File: config.mk
export PLATFORM = ihp-sg13g2
export DESIGN_NAME = param_loader_flat
export DESIGN_NICKNAME = d
export VERILOG_FILES = /design/src/rtl/param_loader_if.sv /design/src/rtl/param_loader.sv /design/src/flat_wrapper.sv
export SDC_FILE = /design/constraint.sdc
export NUM_CORES = 1
export LEC_CHECK = 0
export BUFFER_PORTS_ARGS = -buffer_cell sg13g2_buf_1
export CAP_MARGIN = 20
export CORE_ASPECT_RATIO = 1.25
export CORE_MARGIN = 22
export CORE_UTILIZATION = 35
export CTS_CLUSTER_SIZE = 7
export DETAILED_ROUTE_END_ITERATION = 7
export SYNTH_ARGS = -nofsm -noshare
export SYNTH_HDL_FRONTEND = slang
export SYNTH_SLANG_ARGS = --single-unit
File: constraint.sdc
create_clock -name clk -period 1 [get_ports clk]
set_input_delay 0.2 -clock clk [delete_from_list [all_inputs] [get_ports clk]]
set_output_delay 0.2 -clock clk [all_outputs]
set_load 0.02 [all_outputs]
File: src/rtl/param_loader_if.sv
// Bundle between a parameter loader, the system that starts it and the BRAM it reads.
// The slave side is the loader; the master side is the requester plus memory.
interface param_loader_if #(
    parameter int COUNT      = 10,
    parameter int W          = 8,
    parameter int ADDR_WIDTH = 18
);
    logic                    start;
    logic [ADDR_WIDTH-1:0]   base_addr;
    logic                    mem_en;
    logic [ADDR_WIDTH-1:0]   mem_addr;
    logic [W-1:0]            mem_dout;
    logic [COUNT*W-1:0]      data_out;
    logic                    busy;
    logic                    done;

    modport master (
        output start, base_addr, mem_dout,
        input  mem_en, mem_addr, data_out, busy, done
    );

    modport slave (
        input  start, base_addr, mem_dout,
        output mem_en, mem_addr, data_out, busy, done
    );
endinterface

File: src/rtl/param_loader.sv
// Streams COUNT consecutive words from an external BRAM, starting at a runtime base
// address, into one packed register; done is held until the next accepted start.
module param_loader #(
    parameter int COUNT      = 10,
    parameter int W          = 8,
    parameter int ADDR_WIDTH = 18,
    parameter int RD_LAT     = 2
) (
    input  logic          clk,
    input  logic          rst,
    param_loader_if.slave bus
);
    localparam int PTR_W = $clog2(COUNT + 1);

    typedef enum logic [1:0] {IDLE, ISSUE, DRAIN, DONE} state_t;

    state_t              state;
    logic [PTR_W-1:0]    rd_cnt;
    logic [PTR_W-1:0]    wr_ptr;
    logic [RD_LAT-1:0]   vld_p;

    always_ff @(posedge clk) begin
        if (rst) begin
            state        <= IDLE;
            bus.mem_en   <= 1'b0;
            bus.mem_addr <= '0;
            bus.data_out <= '0;
            bus.busy     <= 1'b0;
            bus.done     <= 1'b0;
            rd_cnt       <= '0;
            wr_ptr       <= '0;
            vld_p        <= '0;
        end else begin
            // vld_p[i] marks a read issued i+1 edges ago; the tail lines up with mem_dout
            vld_p[0] <= bus.mem_en;
            for (int i = 1; i < RD_LAT; i++) begin
                vld_p[i] <= vld_p[i-1];
            end

            if (vld_p[RD_LAT-1]) begin
                for (int i = 0; i < COUNT; i++) begin
                    if (wr_ptr == PTR_W'(i)) begin
                        bus.data_out[i*W +: W] <= bus.mem_dout;
                    end
                end
                wr_ptr <= wr_ptr + PTR_W'(1);
            end

            case (state)
                IDLE, DONE: begin
                    if (bus.start) begin
                        state        <= ISSUE;
                        bus.mem_en   <= 1'b1;
                        bus.mem_addr <= bus.base_addr;
                        bus.busy     <= 1'b1;
                        bus.done     <= 1'b0;
                        rd_cnt       <= '0;
                        wr_ptr       <= '0;
                    end
                end
                ISSUE: begin
                    rd_cnt <= rd_cnt + PTR_W'(1);
                    if (rd_cnt == PTR_W'(COUNT - 1)) begin
                        bus.mem_en <= 1'b0;
                        state      <= DRAIN;
                    end else begin
                        bus.mem_addr <= bus.mem_addr + ADDR_WIDTH'(1);
                    end
                end
                DRAIN: begin
                    if (wr_ptr == PTR_W'(COUNT)) begin
                        state    <= DONE;
                        bus.busy <= 1'b0;
                        bus.done <= 1'b1;
                    end
                end
                default: state <= IDLE;
            endcase
        end
    end
endmodule

File: src/flat_wrapper.sv
// flat-port wrapper written by rule: the top's interface ports become plain ports
module param_loader_flat 
#(
    parameter int COUNT      = 10,
    parameter int W          = 8,
    parameter int ADDR_WIDTH = 18,
    parameter int RD_LAT     = 2
)
  (clk, rst, bus_start, bus_base_addr, bus_mem_dout, bus_mem_en, bus_mem_addr, bus_data_out, bus_busy, bus_done);
  param_loader_if #(.COUNT(COUNT), .W(W), .ADDR_WIDTH(ADDR_WIDTH)) bus_i ();
  input  logic clk;
  input  logic rst;
  input wire logic [$bits(bus_i.start)-1:0] bus_start;
  input wire logic [$bits(bus_i.base_addr)-1:0] bus_base_addr;
  input wire logic [$bits(bus_i.mem_dout)-1:0] bus_mem_dout;
  output wire logic [$bits(bus_i.mem_en)-1:0] bus_mem_en;
  output wire logic [$bits(bus_i.mem_addr)-1:0] bus_mem_addr;
  output wire logic [$bits(bus_i.data_out)-1:0] bus_data_out;
  output wire logic [$bits(bus_i.busy)-1:0] bus_busy;
  output wire logic [$bits(bus_i.done)-1:0] bus_done;
  assign bus_i.start = bus_start;
  assign bus_i.base_addr = bus_base_addr;
  assign bus_i.mem_dout = bus_mem_dout;
  assign bus_mem_en = bus_i.mem_en;
  assign bus_mem_addr = bus_i.mem_addr;
  assign bus_data_out = bus_i.data_out;
  assign bus_busy = bus_i.busy;
  assign bus_done = bus_i.done;
  param_loader #(.COUNT(COUNT), .W(W), .ADDR_WIDTH(ADDR_WIDTH), .RD_LAT(RD_LAT)) u_core (.clk(clk), .rst(rst), .bus(bus_i));
endmodule
==> metrics.md, run 1 <==
| Metric | Value |
|---|---|
| Largest net degree at the start of global routing | `17` |
| Reg power frac | `45.9%` |
| Final Skew | `~0.0098 ns` |
| Tap cells | `0` |
| Hold_buf cts | `0` |
| Synthesized area per cell | `16.5 um2` |
| Total number of yosys warnings | `1` |
| Worst Tran Pin Value | `0.203 ns` |
| Max VDD drop | `14,500 uV` |
| Io pins | `130` |
| Buf/Inv on CP | `1` |
| Overall routed net length | `25.1 mm` |
| Max Cap Viol | `0` |
| Detailed Route Iter0 Violations | `around 280` |
| Peak Freq | `902 MHz` |
| Critical Path AT | `~1.4 ns` |
| Die area | `0.0463 mm2` |
| Status | `finished, violations left` |
| Slack of the critical path | `-0.109 ns` |
| CTS buffer count | `49` |
| Multi-input logic area | `0.00429 mm2` |
| Leakage power total | `0.948 uW` |
| Via-per-instance ratio | `5.19` |
| Placeable Area | `0.0288 mm2` |
| Critical path class | `reg -> reg` |
| Starting density of the core | `35.5%` |
| Worst Path Required | `approximately 1.2 ns` |
| Metal4 usage | `0%` |
| Grt Metal2 use | `18.7%` |
| Pins Over Slew Limit | `0` |
| Area share of xor/xnor cells in the synthesized design | `0.284%` |
| Worst path slowest cell | `and4_2` |
| RSZ-0062 raised after global routing | `yes` |
| Switching power | `approximately 2300 uW` |
| Routed wire per std cell | `24.1 um` |
| Worst skew pair latency | `0.37 ns` |
| Sequential Area | `0.00557 mm2` |
| Simple-gate share of the synthesized area | `23.3%` |
| Vias in the first global route | `5,503` |
| Via count | `5,403` |
| Largest family of logic cells by synthesized area | `simple AND/OR/NAND/NOR gates` |
| Failing checks | `fanout limit, setup timing` |
| Residual DRC | `0` |
| GRT overflow | `0` |
| CTS tree | `built` |
| Setup-failing EPs final | `13` |
| Clock power frac | `48.5%` |
| Crit-path max FO | `4` |
| PwrDens | `895 mW/mm2` |
| Global-route wire length before repair | `37.7 mm` |
| Final Cycle Share | `111%` |
| Final hold viol count | `0` |
| GRT Overall Usage | `7.18%` |
| Final hold slack | `0.0367 ns` |
| Register bit total from synthesis | `~110` |
| Clk sink count | `113` |
| Detailed Routing Iterations Pass 1 | `5` |
| Maximum clock insertion buffer count | `3` |
| Metal3 track demand over resource | `a little over a tenth` |
| Fillcell total | `around 1,700` |
| Mux contribution to synthesized area | `about 1.8%` |
| Internal power | `11,400 uW` |
| Part of the Yosys area used for sequential elements | `54.1%` |
| CP Launch Type | `flip-flop` |
| CP Capture Type | `flip-flop` |
| Final Critical Period | `1.11 ns` |
| IO Port Bufs | `around 130` |
| H-tree depth | `5` |
| Combinational Power Share | `5.5%` |
| HP Class | `in -> reg` |
| Layout Nets | `1,056` |
| Worst slew margin | `slightly above 90%` |
| Detailed Place HPWL | `roughly 19 mm` |
| Mapped Area | `0.0102 mm2` |
| Ratio of cells with drive above 1 in the final layout | `23.2%` |
| Pins over their fanout limit | `1` |
| Family with the most delay on the worst path | `simple AND/OR/NAND/NOR gates` |
| Antenna cells | `0` |
| CP max stage delay | `0.21 ns` |
| Gr busiest metal | `Metal2` |
| # rows | `50` |
| Compound-Gate Fraction of Synth Area | `14.0%` |
| Switching share of power | `17.0%` |
| Final Util | `53.0%` |
| Antenna violations before repair | `0` |
| Pre-CTS setup slack | `-0.0873 ns` |
| Root buf cell | `buf_8` |
| Die width | `197 um` |
| DRT antenna net count | `0` |
| Post-synthesis instance total | `621` |
| Routability-driven placement congestion ratio | `about 0.55` |
| Clk slew on worst S/H paths | `0.02 ns` |
| Synth cell types | `35` |
| Die height | `235 um` |
| Critical path, cell by cell | `and4_2 -> nand4_1 -> buf_2 -> and2_1 -> o21ai_1 -> a21oi_1` |
| Area delta synth->final | `49.3%` |
-- per-layer routing --
metal / vias to the layer above / routed length [um]
Metal5: - / 7
Metal4: 2 / 328
Metal3: 69 / 10600
Metal2: 2438 / 14100
Metal1: 2894 / -
-- kinds of logic (layout without fill, tap and decap cells) --
logic type,count (synthesis),in the layout
flip-flops,113,113
other,1,113
XOR/XNOR,2,2
buffers and inverters,64,372
AND/OR/NAND/NOR,280,280
multiplexers,10,10
AO/OA/AOI/OAI,151,151
-- power by group through the flow --
stage	combinational, uW	sequential, uW	clock (uW)
2_1_floorplan	301	6360	0
3_3_place_gp	583	6320	0
3_5_place_dp	583	6320	0
4_1_cts	650	6270	6720
5_1_grt	831	6280	6970
6_report	759	6280	6640
-- synth_stat cells, drive strengths merged --
library cell | count | area share [%]
a22oi | 7 | 0.74
nand2 | 155 | 11
o21ai | 36 | 3.2
mux2 | 10 | 1.8
nor2 | 23 | 1.7
tiehi | 1 | 0.071
nor3 | 14 | 1.5
nand4 | 8 | 0.85
nand3b | 2 | 0.25
a21oi | 100 | 8.9
a21o | 1 | 0.12
or2 | 6 | 0.53
buf | 50 | 5.8
xnor2 | 1 | 0.14
nor2b | 8 | 0.71
inv | 14 | 0.74
nor4 | 5 | 0.85
and3 | 3 | 0.37
dfrbpq | 113 | 54
nand3 | 8 | 0.71
and4 | 4 | 0.57
nand2b | 22 | 2.1
xor2 | 1 | 0.14
and2 | 22 | 2.0
a221oi | 7 | 0.99
-- cells in the final DEF, fill, tap and decap left out, types with 5 or more instances in the layout --
cell      netlist  layout
buf_1          23     199
nand3_1         8       8
inv_1          14      28
buf_16          0      19
buf_2          11      49
o21ai_1        36      36
nor2b_1         8       5
nor3_2          4      10
nand2_2         6      29
dfrbpq_2        0      18
nor2_2          1       5
nor2_1         22      18
buf_8          10      65
or2_1           6       6
nand4_1         8       8
a21oi_2         1      20
a221oi_1        7       7
mux2_1         10      10
a22oi_1         7       7
tiehi           1     113
buf_4           6      11
nand2_1       149     126
dfrbpq_1      113      95
and2_1         22      19
nand2b_1       19      19
a21oi_1        99      80
-- metrics by stage --
step | area, um2 | total power, uW | std cells | TNS, ns
6_report | 15300 | 13700 | 1041 | -0.607
5_1_grt | 15300 | 14100 | 1041 | -2.55
4_1_cts | 14500 | 13600 | 1016 | -0.356
3_5_place_dp | 12600 | 6900 | 940 | -0.795
3_3_place_gp | 12600 | 6900 | 940 | -0.392
2_1_floorplan | 11100 | 6660 | 733 | -0.201
-- timing repair --
| action | in CTS | in global routing |
|---|---|---|
| setup buffers | 11 | 26 |
| endpoints found under the setup margin | 60 | 98 |
| resized for setup | 56 | 94 |
| pin swaps | 17 | 46 |
-- final cells by class --
cell class              count  share of cell area [%]
clock buffers              50                    9.89
clock inverters            15                   0.534
inverters                  14                   0.534
multi-input cells         443                    28.1
flip-flops and latches    113                    36.4
tie cells                 113                    5.37
repair buffers            293                    19.2
-- registers in the layout, indices dropped and copies added, names as in the netlist --
name and count:
u_core.bus.mem_addr 18, u_core.bus.busy 1, u_core.rd_cnt 4, u_core.state 2, u_core.wr_ptr 4, u_core.bus.mem_en 1
u_core.vld_p 2, u_core.bus.done 1, u_core.bus.data_out 80
-- worst paths after layout --
kind / cells after the start / slack, ns / start / to
max: 6 / -0.11 / u_core.bus.mem_addr[3] / u_core.bus.mem_addr[13]
min: 3 / 0.04 / bus_mem_dout[6] / u_core.bus.data_out[6]
max reg2reg: 6 / -0.11 / u_core.bus.mem_addr[3] / u_core.bus.mem_addr[13]
min reg2reg: 1 / 0.25 / u_core.vld_p[0] / u_core.vld_p[1]
-- worst reg2reg max path, stage by stage, from the launching register on --
cell	delay, ns
dfrbpq_2	0.19
and4_2	0.21
nand4_1	0.20
buf_2	0.14
and2_1	0.08
o21ai_1	0.10
a21oi_1	0.07
(Power assumes the default switching activity.)
==> run 2, diff against run 1 <==
PLACE_DENSITY = 0.62   (was not set)
clock period = 1.08 ns   (was 1 ns; I/O delays follow)
==> run 2 against run 1 <==
Effect of this change:
- the flow still finishes with violations (fanout limit, setup timing)
- count of clock-buffer cells in the layout is the same
- flip-flop and latch count is the same
- die area is the same
- final cell count shrank 3.1%
- register-to-register slack gained 0.09 ns
- critical path depth grew 2
- fmax grew 1.4%
- final area shrank 6.9%
- global-route usage shrank 0.12 points
- critical endpoint is now u_core.bus.mem_addr[5]
- largest cell class unchanged
- largest power group unchanged
==> metrics.md, run 2 (synthesis gave the netlist of run 1 again) <==
| Metric | Value |
|---|---|
| Status | `finished, violations left` |
| Failing checks | `fanout limit, setup timing` |
| Final Cycle Share | `101%` |
| Overall routed net length | `24.0 mm` |
| Detailed Place HPWL | `18.5 mm` |
| Worst Path Required | `1.30 ns` |
| Layout Nets | `1,024` |
| Slack of the critical path | `-0.0143 ns` |
| Die area | `0.0463 mm2` |
| Root buf cell | `buf_8` |
| Most frequent cells in the layout | `buf_1, nand2_1, tiehi` |
| Biggest register | `u_core.bus.data_out` |
| Critical path, cell by cell | `nand2b_2 -> buf_1 -> nand3_1 -> o21ai_1 -> buf_1 -> buf_2 -> o21ai_1 -> a221oi_1` |
| Flop2flop setup slack | `-0.01 ns` |
| Final hold viol count | `0` |
| CP Capture Type | `flip-flop` |
| CP max stage delay | `0.18 ns` |
| CTS tree | `built` |
| Max Cap Viol | `0` |
| Antenna violations before repair | `0` |
| Worst path slowest cell | `dfrbpq_2` |
| # rows | `50` |
| Largest net degree at the start of global routing | `17` |
| CP Launch Type | `flip-flop` |
| Clk sink count | `113` |
| Starting density of the core | `35.5%` |
| Placeable Area | `0.0288 mm2` |
| Largest registers | `u_core.bus.data_out x80, u_core.bus.mem_addr x18` |
| Routed wire per std cell | `23.8 um` |
| Vias in the first global route | `5,380` |
| Worst Tran Pin Value | `0.269 ns` |
| Routability-driven placement congestion ratio | `0.562` |
| Detailed Route Iter0 Violations | `222` |
| Via count | `5,292` |
| Worst slew margin | `approximately nine tenths` |
| Clk slew on worst S/H paths | `around 0.020 ns` |
| Critical path class | `reg -> reg` |
| Residual DRC | `0` |
| Final Non-Filler Cells | `between 1,000 and 1,500` |
| Setup-failing EPs final | `4` |
| Leakage power total | `0.990 uW` |
| Tap cells | `0` |
| Die height | `approximately 240 um` |
| Pins over their fanout limit | `1` |
| Via-per-instance ratio | `5.24` |
| Die width | `197 um` |
| Max VDD drop | `20,600 uV` |
| Worst skew pair latency | `0.37 ns` |
| Antenna cells | `0` |
| Detailed Routing Iterations Pass 1 | `4` |
| PwrDens | `approximately 900 mW/mm2` |
| Area delta synth->final | `39.0%` |
| Pins Over Slew Limit | `0` |
| Commonest non-fill, non-tap cell in the layout | `buf_1` |
| Fillcell total | `between 1,500 and 2,000` |
| Crit-path max FO | `5` |
| IO Port Bufs | `129` |
| Io pins | `130` |
| GRT overflow | `0` |
| Global-route wire length before repair | `37.1 mm` |
| CTS buffer count | `between 40 and 50` |
| Critical Path AT | `approximately 1.3 ns` |
| Inst Count DP | `929` |
| Final Skew | `0.0214 ns` |
| Maximum clock insertion buffer count | `3` |
| RSZ-0062 raised after global routing | `yes` |
| H-tree depth | `5` |
| DRT antenna net count | `0` |
| Setup_tns | `-0.0341 ns` |
| Max reg flops | `80` |
| HP Class | `in -> reg` |
| Final Critical Period | `1.09 ns` |
| Hold_buf cts | `0` |
| Peak Freq | `914 MHz` |
| GRT Overall Usage | `7.05%` |
| Ratio of cells with drive above 1 in the final layout | `between 10% and 20%` |
run 2: changes by cell type in the layout (fill, tap and decap cells not counted), sizes merged:
cell  previous run  this run
buf            343       311
run 2: report_power, final:
part	switching (uW)	internal [uW]	total [uW]
Clock	1730	4430	6170
Sequential	37.6	5770	5810
Combinational	358	204	562
Total	2130	10400	12500
run 2: path summary, 6_finish.rpt:
check | startpoint | endpoint | depth (start not counted)
setup reg to reg | u_core.state[1] | u_core.bus.mem_addr[5] | 8
setup / recovery | u_core.state[1] | u_core.bus.mem_addr[5] | 8
hold reg to reg | u_core.vld_p[0] | u_core.vld_p[1] | 1
hold / removal | bus_base_addr[5] | u_core.bus.mem_addr[5] | 3
run 2: through the flow:
step	power (uW)	hold WS, ns	util [%]	worst slack [ns]	instance area (um2)
floorplan	6160	0.246	-	0.00374	11100
global placement	6370	0.257	42.9	-0.126	12400
detailed placement	6370	0.259	42.9	-0.0950	12400
CTS	12600	0.0536	48.7	-0.0104	14100
global route	12900	0.0691	49.3	-0.0806	14200
finish	12500	0.0694	49.3	-0.0143	14200
run 2: per-layer routing:
| layer | GRT usage (%) | vias to the layer above | wire (um) |
|---|---|---|---|
| Metal5 | 0 | - | 0 |
| Metal1 | - | 2835 | - |
| Metal2 | 18.2 | 2386 | 13100 |
| Metal4 | 0 | 0 | 406 |
| Metal3 | 10.9 | 71 | 10500 |
run 2: worst max-delay path: cells and delay by family, from the launching register on:
kind	cells	cell delay, ns
compound gates	3	0.29
buf+inv	3	0.28
simple gates	2	0.20
flops	1	0.18
run 2: what timing repair did:
| action | in CTS | in global routing |
|---|---|---|
| pin swaps | 8 | 15 |
| setup endpoints to repair | 10 | 54 |
| setup buffers | 5 | 10 |
| hold endpoints to repair | 0 | 0 |
| gates resized for setup | 11 | 30 |
run 2: cell type report:
type | count | area [um2] | share of cell area [%]
Clock inverter | 15 | 81.6 | 0.574
Timing Repair Buffer | 261 | 2090 | 14.7
Clock buffer | 50 | 1510 | 10.6
Tie cell | 113 | 820 | 5.77
Inverter | 14 | 76.2 | 0.536
Sequential cell | 113 | 5560 | 39.1
Multi-Input combinational cell | 443 | 4080 | 28.7
==> run 3, diff against run 2 <==
BUFFER_PORTS_ARGS = -buffer_cell sg13g2_buf_2   (was -buffer_cell sg13g2_buf_1)
CORE_UTILIZATION = 50   (was 35)
CTS_BUF_LIST = sg13g2_buf_2   (was not set)
PLACE_DENSITY = 0.81   (was 0.62)
==> run 3 against run 2 <==
Effect of this change:
- the flow still finishes with violations (fanout limit, setup timing)
- total power decreased by 32%
- die area decreased by 24%
- combinational power up 16%
- clock skew up 0.0040 ns
- flip-flop and latch count did not move
- routed wire length increased by 1.2%
- worst hold slack lost 0.014 ns
- count of clock-buffer cells in the layout shrank 1
- critical path depth decreased by 2
- register-to-register slack got worse by 0.15 ns
- global-route usage is 1.8 points higher
==> metrics.md, run 3 (synthesis gave the netlist of run 1 again) <==
| Metric | Value |
|---|---|
| Status | `finished, violations left` |
| Failing checks | `fanout limit, setup timing` |
| Detailed Routing Iterations Pass 1 | `5` |
| Overall routed net length | `24.3 mm` |
| Global-route wire length before repair | `35.2 mm` |
| Critical Path AT | `1.49 ns` |
| Root buf cell | `buf_2` |
| Pins Over Slew Limit | `0` |
| RSZ-0062 raised after global routing | `yes` |
| Io pins | `130` |
| Starting density of the core | `50.5%` |
| Slack of the critical path | `-0.163 ns` |
| CTS tree | `built` |
| Tap cells | `0` |
| Biggest register | `u_core.bus.data_out` |
| WL Metal2 | `12.8 mm` |
| GRT Overall Usage | `slightly below 9%` |
| CTS buffer count | `49` |
| H-tree depth | `5` |
| Max reg flops | `80` |
| Leakage power total | `0.489 uW` |
| Max VDD drop | `5830 uV` |
| Maximum clock insertion buffer count | `3` |
| Ratio of cells with drive above 1 in the final layout | `about 29%` |
| Inst Count DP | `913` |
| Post-route cell area | `0.0137 mm2` |
| Crit-path max FO | `4` |
| Die area | `0.0351 mm2` |
| Worst Path Required | `~1.3 ns` |
| HP Class | `in -> reg` |
| Worst path slowest cell | `and4_2` |
| GRT overflow | `0` |
| Largest registers | `u_core.bus.data_out x80, u_core.bus.mem_addr x18` |
| # rows | `42` |
| Area delta synth->final | `34.0%` |
| Metal4 WL | `1.36 mm` |
| CP Capture Type | `flip-flop` |
| Area post-placement | `0.0125 mm2` |
| Die height | `204 um` |
| Final Non-Filler Cells | `1,003` |
| Detailed Place HPWL | `17.7 mm` |
| Via-per-instance ratio | `~5.6` |
| Placeable Area | `0.0203 mm2` |
| Via count | `5,569` |
| CP max stage delay | `about 0.23 ns` |
| Metal3 wire length | `10.1 mm` |
| Antenna violations before repair | `0` |
| Die width | `172 um` |
| Antenna cells | `0` |
| CP Launch Type | `flip-flop` |
| Commonest non-fill, non-tap cell in the layout | `buf_2` |
| Cell repeated most along the worst path | `o21ai_1` |
| Final Cycle Share | `115%` |
| Most frequent cells in the layout | `buf_2, nand2_1, tiehi` |
| Detailed Route Iter0 Violations | `between 200 and 300` |
| Worst Tran Pin Value | `0.237 ns` |
| Routability-driven placement congestion ratio | `~0.55` |
| Final Critical Period | `~1.2 ns` |
| Clk slew on worst S/H paths | `around 0.06 ns` |
| Final hold viol count | `0` |
| Max Cap Viol | `0` |
| IO Port Bufs | `129` |
| Final Skew | `0.0254 ns` |
| Residual DRC | `0` |
| PwrDens | `between 600 and 700 mW/mm2` |
| Clk sink count | `113` |
| Critical path, cell by cell | `and4_2 -> buf_1 -> nand4_1 -> o21ai_1 -> o21ai_1 -> a221oi_1` |
| Routed wire per std cell | `roughly 24 um` |
| Worst skew pair latency | `0.42 ns` |
| Vias in the first global route | `5,247` |
| Setup-failing EPs final | `4` |
| Setup_tns | `-0.244 ns` |
| DRT antenna net count | `0` |
| Peak Freq | `805 MHz` |
| Largest net degree at the start of global routing | `17` |
| Critical path class | `reg -> reg` |
| Worst slew margin | `90.5%` |
| Pins over their fanout limit | `1` |
| Design Power | `8530 uW` |
| Layout Nets | `about 1,000` |
-- run 3: changes by cell type in the layout (fill, tap and decap cells not counted), sizes merged --
cell	delta
buf	-15
dlygate4sd3	+9
-- run 3: area by class of cell --
type                            instances  area (um2)
Tie cell                              113         820
Multi-Input combinational cell        443        4090
Clock buffer                           49         445
Fill cell                             994        6560
Inverter                               14        76.2
Sequential cell                       113        5570
Clock inverter                         15        81.6
Timing Repair Buffer                  256        2640
-- run 3: final timing paths --
| path | startpoint | end | slack (ns) | depth (start not counted) |
|---|---|---|---|---|
| hold reg to reg | u_core.vld_p[0] | u_core.vld_p[1] | 0.27 | 1 |
| setup reg to reg | u_core.bus.mem_addr[7] | u_core.bus.mem_addr[14] | -0.16 | 6 |
| setup / recovery | u_core.bus.mem_addr[7] | u_core.bus.mem_addr[14] | -0.16 | 6 |
| hold / removal | bus_base_addr[14] | u_core.bus.mem_addr[14] | 0.05 | 3 |
-- run 3: power by group --
part	switching [uW]	internal [uW]
combinational	369	285
clock	1160	929
sequential	46.6	5740
-- run 3: worst max-delay path: cells and delay by family, from the launching register on --
kind / cells / cell delay, ns
AO/OA/AOI/OAI: 3 / 0.41
buffers and inverters: 1 / 0.09
flip-flops: 1 / 0.21
AND/OR/NAND/NOR: 2 / 0.37
-- run 3: layer usage --
metal	part of all wire [%]	global-route usage, %
Metal5	0	0
Metal3	42	13.0
Metal2	53	23.2
Metal4	5.6	0.232
-- run 3: metrics by stage --
stage	utilization [%]	setup slack (ns)	hold slack (ns)
2_1_floorplan	-	0.00374	0.246
3_3_place_gp	61.5	-0.00473	0.260
3_5_place_dp	61.5	-0.0173	0.257
4_1_cts	64.7	-0.00392	0.0101
5_1_grt	67.7	-0.188	0.000621
6_report	67.7	-0.163	0.0549
-- run 3: timing repair --
item,4_1_cts,5_1_grt
hold endpoints to repair,5,8
pin swaps,8,16
setup buffers,1,17
endpoints found under the setup margin,18,92
hold buffers,4,5
gates resized for setup,14,61
